==> src/rtl/la_dpram_reader.sv <==
// -----------------------------------------------------------------------------
// la_dpram_reader
//
// Streaming read engine for the read port of la_dpram. A start command latches
// a start address and a word count. The engine then reads that many
// consecutive words from the RAM and presents them, in address order, on a
// valid/ready stream. A 2-entry output buffer absorbs the RAM's 1-cycle read
// latency and any consumer backpressure, so one word per cycle is sustained
// while out_ready stays high.
//
// Parameters
//   DW    data width (must match the RAM)
//   AW    address width (must match the RAM)
//   LENW  width of the transfer-length field
//
// Ports
//   clk         in   single clock, shared with the RAM read port
//   rst         in   asynchronous reset, active-high
//   start       in   one-cycle command strobe, honoured only while idle
//   start_addr  in   first word address
//   len         in   number of words to read (0 is legal)
//   busy        out  transfer in progress (RUN, DRAIN, DONE)
//   done        out  one-cycle completion pulse
//   rd_ce       out  RAM read enable
//   rd_addr     out  RAM read address
//   rd_dout     in   RAM read data, valid one clock after rd_ce
//   out_valid   out  stream data valid
//   out_data    out  stream data (buffer head)
//   out_ready   in   consumer accept
// -----------------------------------------------------------------------------
module la_dpram_reader #(
    parameter int DW   = 32,
    parameter int AW   = 10,
    parameter int LENW = 11
) (
    input  logic            clk,
    input  logic            rst,
    input  logic            start,
    input  logic [AW-1:0]   start_addr,
    input  logic [LENW-1:0] len,
    output logic            busy,
    output logic            done,
    output logic            rd_ce,
    output logic [AW-1:0]   rd_addr,
    input  logic [DW-1:0]   rd_dout,
    output logic            out_valid,
    output logic [DW-1:0]   out_data,
    input  logic            out_ready
);

    typedef enum logic [1:0] {
        S_IDLE  = 2'd0,
        S_RUN   = 2'd1,
        S_DRAIN = 2'd2,
        S_DONE  = 2'd3
    } state_t;

    localparam logic [LENW-1:0] LEN_ZERO = '0;
    localparam logic [LENW-1:0] LEN_ONE  = {{(LENW-1){1'b0}}, 1'b1};
    localparam logic [AW-1:0]   ADDR_ONE = {{(AW-1){1'b0}}, 1'b1};

    // Control state
    state_t          state_q,    state_d;
    logic            busy_q,     busy_d;
    logic            done_q,     done_d;
    logic [AW-1:0]   addr_q,     addr_d;
    logic [LENW-1:0] len_q,      len_d;
    logic [LENW-1:0] issued_q,   issued_d;
    logic [LENW-1:0] accepted_q, accepted_d;
    logic            inflight_q, inflight_d;

    // Output buffer: buf0 is always the head, buf1 the second entry
    logic [1:0]      occ_q,      occ_d;
    logic [DW-1:0]   buf0_q,     buf0_d;
    logic [DW-1:0]   buf1_q,     buf1_d;

    logic            pop;
    logic            issue;
    logic [2:0]      level;
    logic            last_issue;
    logic            last_accept;

    assign out_valid = (occ_q != 2'd0);
    assign out_data  = buf0_q;
    assign busy      = busy_q;
    assign done      = done_q;
    assign rd_addr   = addr_q;

    assign pop = out_valid & out_ready;

    // Entries the buffer will hold once the read in flight lands and this
    // cycle's pop leaves. A pop implies occ >= 1, so this never underflows.
    // Issuing only while this is below 2 guarantees the word returned next
    // cycle always has a free slot.
    assign level = {1'b0, occ_q} + {2'b00, inflight_q} - {2'b00, pop};

    assign issue = (state_q == S_RUN) && (issued_q != len_q) && (level < 3'd2);
    assign rd_ce = issue;

    assign last_issue  = issue && ((issued_q + LEN_ONE) == len_q);
    assign last_accept = pop && ((accepted_q + LEN_ONE) == len_q);

    // Buffer next-state: the RAM word arrives exactly one cycle after rd_ce
    // and is written unconditionally; a pop shifts buf1 into the head.
    always_comb begin
        occ_d  = occ_q;
        buf0_d = buf0_q;
        buf1_d = buf1_q;
        unique case ({inflight_q, pop})
            2'b10: begin
                occ_d = occ_q + 2'd1;
                if (occ_q == 2'd0) begin
                    buf0_d = rd_dout;
                end else begin
                    buf1_d = rd_dout;
                end
            end
            2'b01: begin
                occ_d  = occ_q - 2'd1;
                buf0_d = buf1_q;
            end
            2'b11: begin
                // Capture and pop together: occupancy unchanged.
                if (occ_q == 2'd1) begin
                    buf0_d = rd_dout;
                end else begin
                    buf0_d = buf1_q;
                    buf1_d = rd_dout;
                end
            end
            default: begin
            end
        endcase
    end

    // Transfer control next-state
    always_comb begin
        state_d    = state_q;
        busy_d     = busy_q;
        done_d     = 1'b0;
        addr_d     = addr_q;
        len_d      = len_q;
        issued_d   = issued_q;
        accepted_d = accepted_q + {{(LENW-1){1'b0}}, pop};
        inflight_d = issue;

        unique case (state_q)
            S_IDLE: begin
                if (start) begin
                    addr_d     = start_addr;
                    len_d      = len;
                    issued_d   = LEN_ZERO;
                    accepted_d = LEN_ZERO;
                    busy_d     = 1'b1;
                    if (len == LEN_ZERO) begin
                        state_d = S_DONE;
                        done_d  = 1'b1;
                    end else begin
                        state_d = S_RUN;
                    end
                end
            end
            S_RUN: begin
                if (issue) begin
                    addr_d   = addr_q + ADDR_ONE;
                    issued_d = issued_q + LEN_ONE;
                end
                if (last_issue) begin
                    state_d = S_DRAIN;
                end
            end
            S_DRAIN: begin
                if (last_accept) begin
                    state_d = S_DONE;
                    done_d  = 1'b1;
                end
            end
            S_DONE: begin
                state_d = S_IDLE;
                busy_d  = 1'b0;
            end
            default: begin
                state_d = S_IDLE;
                busy_d  = 1'b0;
            end
        endcase
    end

    always_ff @(posedge clk or posedge rst) begin
        if (rst) begin
            state_q    <= S_IDLE;
            busy_q     <= 1'b0;
            done_q     <= 1'b0;
            addr_q     <= '0;
            len_q      <= '0;
            issued_q   <= '0;
            accepted_q <= '0;
            inflight_q <= 1'b0;
            occ_q      <= 2'd0;
            buf0_q     <= '0;
            buf1_q     <= '0;
        end else begin
            state_q    <= state_d;
            busy_q     <= busy_d;
            done_q     <= done_d;
            addr_q     <= addr_d;
            len_q      <= len_d;
            issued_q   <= issued_d;
            accepted_q <= accepted_d;
            inflight_q <= inflight_d;
            occ_q      <= occ_d;
            buf0_q     <= buf0_d;
            buf1_q     <= buf1_d;
        end
    end

endmodule

==> config.mk <==
export PLATFORM = asap7
export DESIGN_NAME = la_dpram_reader
export DESIGN_NICKNAME = d
export VERILOG_FILES = /design/src/rtl/la_dpram_reader.sv
export SDC_FILE = /design/constraint.sdc
export NUM_CORES = 1
export LEC_CHECK = 0
export BUFFER_PORTS_ARGS = -buffer_cell BUFx2_ASAP7_75t_R
export CAP_MARGIN = 20
export CORE_MARGIN = 0.75
export CORE_UTILIZATION = 40
export CORNER = TC
export CTS_CLUSTER_SIZE = 40
export DETAILED_ROUTE_END_ITERATION = 10
export MAX_ROUTING_LAYER = M5
export SETUP_SLACK_MARGIN = 50.0
export SYNTH_ARGS = -nofsm -noshare
export SYNTH_HDL_FRONTEND = slang
export SYNTH_SLANG_ARGS = --single-unit
==> constraint.sdc <==
# times in ps, capacitances in fF
create_clock -name clk -period 865 [get_ports clk]
set_input_delay 86.5 -clock clk [delete_from_list [all_inputs] [get_ports clk]]
set_output_delay 86.5 -clock clk [all_outputs]
set_load 5 [all_outputs]
==> impl_metrics.yaml, run 1 <==
status:
  status: "completed"
worst_setup_path:
  worst_setup_path_start_kind: "flop"
  arrival_ps: 377
  crit_required_ps: 779
  endpoint_kind: "output port"
  path_max_fanout: 11
  path_class: "flop to output port"
cells_and_area:
  drive_above_1_share_pct: 36.1
  final_net_count: 889
  n_fill_cell: 1194
  areaGrowthSynthToFinish_pct: 20.3
  num_antenna_cells: 0
  layout.cells.non_filler: 957
global_routing:
  grt_max_degree: 77
  grt_pass1_vias: 6157
  grt_pass1_wl_um: 3050
  gr-total-overflow: 0
  grt_use_total_pct: 10.9
timing:
  worst_pin_slew_ps: 195
  finalSetupViolations: 0
  fin_crit_ps: 463
  grt_setup_unrepaired: "false"
  max_slew_margin_pct: 39.1
  fin_ws_ps: 402
  fmax_ghz: 2.16
  skew_ps: 5.44
  hold_viol: 0
  final.setup.tns_ps: 0
  slew_violations: 0
  fin_crit_sh_pct: 53.6
floorplanning:
  design.die.area_um2: 280
  fp.dieH_um: 16.7
  start_util_pct: 40.4
  ios: 103
  die_w_um: 16.7
  fp-row-count: 56
  core_um2: 229
detailed_routing:
  postRouteAntennaNets: 0
  num_vias: 6535
  wl_per_cell_um: 1.98
  drt_iter0_markers: 122
  drc: 0
  firstDrtPassIters: 4
  via_per_inst: 6.83
  routed_wl_um: 1900
synth:
  ys_seq_elements: 114
  netlist_area_um2: 92.8
  synth_area_per_cell_um2: 0.146
  ys_top_cells_by_area: "DFFASRHQNx1 (47%), NAND2x1 (7.7%), OA21x2 (6.1%)"
  ys.warnings.count: 1
  synthArstFlopShare_pct: 100
  synth_cells: 635
  ys.flop_type: "DFFASRHQNx1"
  synth_top_area_cell: "DFFASRHQNx1"
  synthDistinctLibCells: 37
  yosysTopAreaCellShare_pct: 46.6
  yosysSeqAreaShare_pct: 46.6
clock_network:
  clock-sinks: 114
  ctsRootBufferMaster: "BUFx4"
  numCtsBuffers: 17
  cts_setup_buffers: 0
  holdBufCountCts: 0
  cts_tree: "done"
  clockBufferDepth: 2
  cts_resized: 0
  cts.reportedPaths.clkPinSlew_ps: 14
  htreeDepth: 4
  clk_latency_ps: 84
flow_run:
  maxCapViolCount: 0
placement:
  placedCellCount: 924
  hpwl_um: 1310
  gp_congestion: 0.593
  portBuffers: 102
  dpl_worst_slack_ps: 489
worst_hold_path:
  min_path_type: "input port to asynchronous set/reset pin"
power_and_ir_drop:
  leakagePower_nw: 76.7
  peakVddDrop_mv: 2.46
  power_density_nw_per_um2: 9220
## report_power, final
group          internal (mW)  switching (mW)
clock                  0.129          0.0660
combinational          0.237           0.268
sequential             0.258          0.0707
## cells by family (layout without fill, tap and decap cells)
logic type | count (synthesis) | after routing | synth area share (%)
buf+inv | 105 | 202 | 6.55
simple gates | 190 | 190 | 18.9
compound gates | 188 | 188 | 21.5
other cells | 1 | 114 | 0.0471
flops | 114 | 114 | 46.6
xor+xnor | 37 | 37 | 6.41
## registers in the layout, summed over array words and instances, names as in the netlist
signal	count
len_q	11
occ_q	2
busy	1
issued_q	11
inflight_q	1
done	1
out_data	32
rd_addr	10
accepted_q	11
buf1_q	32
state_q	2
## path summary, 6_finish.rpt
path / slack (ps) / startpoint / cells after the start / to
max: 402 / issued_q[5] / 6 / rd_ce
min: 26 / rst / 2 / rd_addr[5]
max reg2reg: 492 / occ_q[0] / 5 / out_data[24]
min reg2reg: 64 / rd_addr[6] / 1 / rd_addr[6]
max in group asynchronous: 654 / rst / 4 / buf1_q[0]
min in group clk: 27 / rd_dout[12] / 2 / buf1_q[12]
## layer usage
metal / share of wire, % / track usage [%] / wire, um / vias to the layer above
M1: - / - / - / 2428
M2: 39 / 19.5 / 748 / 3696
M3: 50 / 16.5 / 941 / 325
M4: 6.8 / 2.20 / 130 / 86
M5: 4.1 / 3.11 / 78 / 0
M6: 0 / - / 0 / 0
M7: 0 / - / 0 / -
## area by class of cell
type,count,area (um2),area share [%]
inverter,63,2.78,2.49
tie,114,4.99,4.47
multi-input combinational,415,43.4,38.9
clock inverter,4,0.321,0.287
timing repair buffer,107,8.22,7.37
tap,112,3.27,2.93
sequential,114,43.2,38.7
clock buffer,28,5.39,4.83
## critical path, cell delays in order (launching register included)
cell,delay (ps)
DFFASRHQNx1,92
XNOR2x2,40
AND4x1,31
AND3x1,34
OR2x2,44
INVx1,18
BUFx2,31
## synthesized netlist by cell type, types with 2 or more instances
| cell | count |
|---|---|
| XNOR2x2 | 23 |
| AND2x2 | 12 |
| AO21x1 | 54 |
| AO221x1 | 2 |
| OR3x2 | 3 |
| AOI22x1 | 7 |
| INVx1 | 63 |
| AO32x1 | 2 |
| OR3x1 | 22 |
| BUFx6f | 2 |
| OR5x1 | 3 |
| BUFx2 | 34 |
| OAI22x1 | 2 |
| BUFx3 | 5 |
| DFFASRHQNx1 | 114 |
| OR4x1 | 9 |
| OAI21x1 | 22 |
| OA211x2 | 37 |
| NAND2x1 | 82 |
| XOR2x2 | 13 |
| AND5x1 | 2 |
| OR2x2 | 18 |
| OA21x2 | 55 |
| AND3x1 | 15 |
| NOR2x1 | 10 |
| AND4x1 | 5 |
| AOI21x1 | 5 |
| NAND3x1 | 5 |
## cells in the final DEF, fill, tap and decap left out, drive strengths merged, types with 15 or more instances in the layout
master / count
TIEHI: 114
AND3: 15
OA211: 37
NAND2: 82
INV: 67
XNOR2: 24
OAI21: 22
OR3: 25
AO21: 54
DFFASRHQN: 114
OR2: 19
BUF: 135
OA21: 55
## per-stage QoR
stage	utilization, %	cell area, um2	hold WS [ps]	total power, mW
after floorplan	-	97.7	60.9	0.773
after detailed placement	46.0	105	64.4	0.836
after CTS	48.5	111	23.7	1.03
final	48.7	112	25.8	1.03
after global routing	48.7	112	21.2	1.07
after global placement	46.0	105	64.7	0.829
No activity file was read; power rests on OpenSTA's default activity.
==> run 2, diff against run 1 <==
==> constraint.sdc (replaced) <==
# times in ps, capacitances in fF
create_clock -name clk -period 440 [get_ports clk]
set_input_delay 44 -clock clk [delete_from_list [all_inputs] [get_ports clk]]
set_output_delay 44 -clock clk [all_outputs]
set_load 5 [all_outputs]
==> impl_metrics.yaml, run 2 (synthesis gave the netlist of run 1 again) <==
floorplanning:
  core_um2: 229
  die_w_um: 16.7
  ios: 103
  start_util_pct: 40.4
  fp-row-count: 56
  design.die.area_um2: 280
  fp.dieH_um: 16.7
worst_setup_path:
  reg2reg_depth: 5
  critPathBufInv: 2
  critPathMaxStageDelay_ps: 75
  critPathSlowestCell: "DFFASRHQNx1"
  endpoint_kind: "output port"
  crit_family: "simple AND/OR/NAND/NOR gates"
  path_class: "flop to output port"
  cp_cell_sequence: "XNOR2x2 > AND4x1 > AND3x2 > OR2x6 > INVx1 > BUFx2"
  critical_path.endpoint: "rd_ce"
  arrival_ps: 329
  r2r-end: "out_data[18]"
  cp.depth: 6
  path_max_fanout: 4
  cp-startpoint: "len_q[7]"
  r2r_start: "occ_q[0]"
  worst_setup_path_start_kind: "flop"
  crit_required_ps: 396
  ff2ff_setup_slack_ps: 73
timing:
  final.setup.tns_ps: 0
  grt_setup_unrepaired: "false"
  max_slew_margin_pct: 41.5
  hold_viol: 0
  fin_crit_sh_pct: 84.8
  worst_pin_slew_ps: 187
  finalSetupViolations: 0
  slew_violations: 0
  fin_ws_ps: 67.0
  fin_crit_ps: 373
  skew_ps: 5.31
  fmax_ghz: 2.68
  whs_ps: 4.02
global_routing:
  grt_use_total_pct: 11.0
  gr-total-overflow: 0
  grt_pass1_wl_um: 3100
  grt_max_degree: 65
  grt_pass1_vias: 6478
power_and_ir_drop:
  switching_share_pct: 40.4
  total_power_mw: 2.04
  p_seq_share_pct: 30.6
  leakagePower_nw: 84.3
  p_clk_share_pct: 17.0
  power.internal_mw: 1.21
  combPwrFrac_pct: 52.4
  peakVddDrop_mv: 4.40
  power_density_nw_per_um2: 17000
  total_switching_power_uw: 823
placement:
  gp_congestion: 0.601
  portBuffers: 102
  dpl_worst_slack_ps: 77.6
  place_area_um2: 106
  placedCellCount: 927
  hpwl_um: 1300
clock_network:
  ctsRootBufferMaster: "BUFx4"
  numCtsBuffers: 17
  clockBufferDepth: 2
  cts_tree: "done"
  clock-sinks: 114
  cts.reportedPaths.clkPinSlew_ps: 16
  htreeDepth: 4
  clk_latency_ps: 84
cells_and_area:
  final_cell_mix: "BUFx2 (191), DFFASRHQNx1 (114), TIEHIx1 (114)"
  final_net_count: 998
  areaGrowthSynthToFinish_pct: 28.9
  num_antenna_cells: 0
  final_common_cell: "BUFx2"
  fin_util_pct: 52.1
  layout.cells.non_filler: 1066
  fin_area_um2: 120
  drive_above_1_share_pct: 43.5
detailed_routing:
  num_vias: 6976
  via_per_inst: 6.54
  wl_m4_um: 124
  drc: 0
  postRouteAntennaNets: 0
  firstDrtPassIters: 4
  wl_per_cell_um: 1.80
  drt_iter0_markers: 142
  routed_wl_um: 1920
  route.m3.wl_um: 970
  wl_m2_um: 743
worst_hold_path:
  min_path_type: "input port to flop"
status:
  status: "completed"
flow_run:
  maxCapViolCount: 0
run 2: cell count changes in the layout (fill, tap and decap cells not counted), sizes merged:
cell	change
BUF	+101
INV	+6
CKINVDC	+2
run 2: worst register-to-register path, delay by kind of cell, from the launching register on:
kind	cells	stage delay (ps)
compound gates	3	194
flops	1	78
simple gates	2	86
run 2: power groups by stage:
stage                     Combinational, mW  Clock, mW  Sequential [mW]
after global routing                   1.12      0.364            0.634
after global placement                0.984          0            0.647
after detailed placement              0.996          0            0.650
final                                  1.07      0.347            0.624
after floorplan                       0.910          0            0.609
after CTS                              1.05      0.352            0.627
run 2: repair_timing:
item	4_1_cts	5_1_grt
hold endpoints to repair	82	28
gates resized for setup	1	2
hold buffers	61	28
setup buffers	12	6
endpoints found under the setup margin	1	1
pin swaps	1	1
run 2: worst min-delay path by stage:
stage,from,endpoint,slack [ps],cells after the start
after detailed placement,rd_addr[3],rd_addr[3],64,1
after CTS,rd_dout[0],buf1_q[0],0.1,3
after global placement,rd_addr[3],rd_addr[3],64,1
final,rd_dout[29],buf1_q[29],4,3
after global routing,rd_dout[29],buf1_q[29],0.07,3
after floorplan,start_addr[4],rd_addr[4],52,2
run 2: cell type report:
cell class                      instances  area, um2
Tie cell                              114       4.99
Inverter                               63       2.78
Clock inverter                         12       1.59
Multi-Input combinational cell        415       43.5
Fill cell                            1173        110
Sequential cell                       114       43.2
Tap cell                              112       3.27
Timing Repair Buffer                  216       16.3
Clock buffer                           20       3.95
run 2: metal layers:
| metal | global-route usage [%] | part of all wire (%) |
|---|---|---|
| M2 | 19.1 | 39 |
| M3 | 17.1 | 50 |
| M4 | 2.05 | 6.5 |
| M5 | 3.16 | 4.3 |
| M6 | - | 0 |
| M7 | - | 0 |
==> run 3, diff against run 2 <==
==> constraint.sdc (replaced) <==
# times in ps, capacitances in fF
create_clock -name clk -period 310 [get_ports clk]
set_input_delay 31 -clock clk [delete_from_list [all_inputs] [get_ports clk]]
set_output_delay 31 -clock clk [all_outputs]
set_load 5 [all_outputs]
==> impl_metrics.yaml, run 3 (synthesis gave the netlist of run 1 again) <==
detailed_routing:
  num_vias: 7492
  drc: 0
  wl_per_cell_um: 1.79
  firstDrtPassIters: 4
  routed_wl_um: 2080
  postRouteAntennaNets: 0
  drt_iter0_markers: 143
  via_per_inst: 6.43
floorplanning:
  fp-row-count: 56
  core_um2: 229
  start_util_pct: 40.4
  fp.dieH_um: 16.7
  die_w_um: 16.7
  design.die.area_um2: 280
  ios: 103
clock_network:
  clock-sinks: 114
  cts_tree: "done"
  htreeDepth: 4
  clk_latency_ps: 84
  clockBufferDepth: 2
  numCtsBuffers: 17
  cts.reportedPaths.clkPinSlew_ps: 15
  ctsRootBufferMaster: "BUFx4"
worst_setup_path:
  reg2reg_depth: 7
  crit_required_ps: 279
  r2r_start: "issued_q[1]"
  path_max_fanout: 3
  ff2ff_setup_slack_ps: -18
  worst_setup_path_start_kind: "flop"
  r2r-end: "state_q[0]"
  arrival_ps: 313
  endpoint_kind: "output port"
  path_class: "flop to output port"
cells_and_area:
  areaGrowthSynthToFinish_pct: 40.0
  final_common_cell: "BUFx2"
  final_net_count: 1097
  seqCellArea_um2: 43.2
  layout.cells.non_filler: 1165
  multi_input_area_um2: 44.2
  final_cell_mix: "BUFx2 (201), DFFASRHQNx1 (114), TIEHIx1 (114)"
  drive_above_1_share_pct: 49.4
  n_fill_cell: 1202
  num_antenna_cells: 0
status:
  status: "complete, but fails checks"
  violations: "hold timing, setup timing"
timing:
  fin_crit_sh_pct: 111
  fin_crit_ps: 344
  worst_pin_slew_ps: 114
  hold_viol: 3
  skew_ps: 5.50
  max_slew_margin_pct: 64.5
  fmax_ghz: 2.91
  fin_ws_ps: -34.1
  grt_setup_unrepaired: "true"
  whs_ps: -3.15
  slew_violations: 0
  finalSetupViolations: 5
power_and_ir_drop:
  leakagePower_nw: 101
  power_density_nw_per_um2: 24400
  peakVddDrop_mv: 7.36
global_routing:
  grt_pass1_wl_um: 3380
  grt_max_degree: 40
  grt_pass1_vias: 7104
  gr-total-overflow: 0
  grt_use_total_pct: 11.9
placement:
  placedCellCount: 982
  portBuffers: 102
  hpwl_um: 1370
  gp_congestion: 0.636
flow_run:
  maxCapViolCount: 0
worst_hold_path:
  min_path_type: "input port to asynchronous set/reset pin"
-- run 3: area by class of cell --
class | instances | share of cell area [%]
multi-input combinational | 418 | 34.0
sequential | 114 | 33.3
timing repair buffer | 312 | 20.3
tie | 114 | 3.84
clock buffer | 18 | 2.75
tap | 112 | 2.52
inverter | 63 | 2.19
clock inverter | 14 | 1.15
-- run 3: per-layer routing --
metal / wire, um / part of all wire, % / track usage (%) / vias to the layer above
M6: 0 / 0 / - / 0
M3: 1070 / 51 / 19.0 / 403
M4: 155 / 7.5 / 1.93 / 79
M2: 797 / 38 / 21.1 / 4161
M5: 58 / 2.8 / 2.74 / 0
M7: 0 / 0 / - / -
M1: - / - / - / 2849
-- run 3: metrics by stage --
step                setup TNS (ps)  power (mW)  area (um2)  utilization (%)  setup slack [ps]
finish                       -77.1        3.16         130             56.6             -34.1
global route                  -109        3.27         130             56.6             -43.9
CTS                          -75.9        3.12         128             55.9             -38.6
detailed placement           -31.3        2.46         111             48.4             -10.5
global placement             -9.78        2.45         111             48.4             -5.40
floorplan                    -17.0        2.20        98.7                -             -13.6
-- run 3: how the worst max path moves through the flow --
stage | slack (ps) | endpoint | from | cells past startpoint
after detailed placement | -11 | state_q[0] | issued_q[1] | 6
after global placement | -5 | state_q[0] | issued_q[1] | 6
final | -34 | rd_ce | issued_q[2] | 7
after floorplan | -14 | state_q[0] | accepted_q[1] | 8
after CTS | -39 | rd_ce | issued_q[6] | 7
after global routing | -44 | rd_ce | len_q[7] | 7
-- run 3: power breakdown --
part,switching (mW),internal (mW),total (mW)
logic,0.908,0.933,1.84
clock network,0.211,0.262,0.473
registers,0.131,0.719,0.849
-- run 3: repair_timing --
item,in CTS,in global routing
cloned,6,1
endpoints found under the hold margin,116,1
pin swaps,34,26
hold buffers,100,1
setup buffers,31,12
setup endpoints to repair,69,86
gates resized for setup,37,9
-- run 3: critical path: stages, from the launching register on --
cell         delay (ps)
DFFASRHQNx1          67
XNOR2x2              36
AND4x1               30
AND3x2               30
OR2x2                22
BUFx6f               18
INVx5                 6
BUFx6f               18
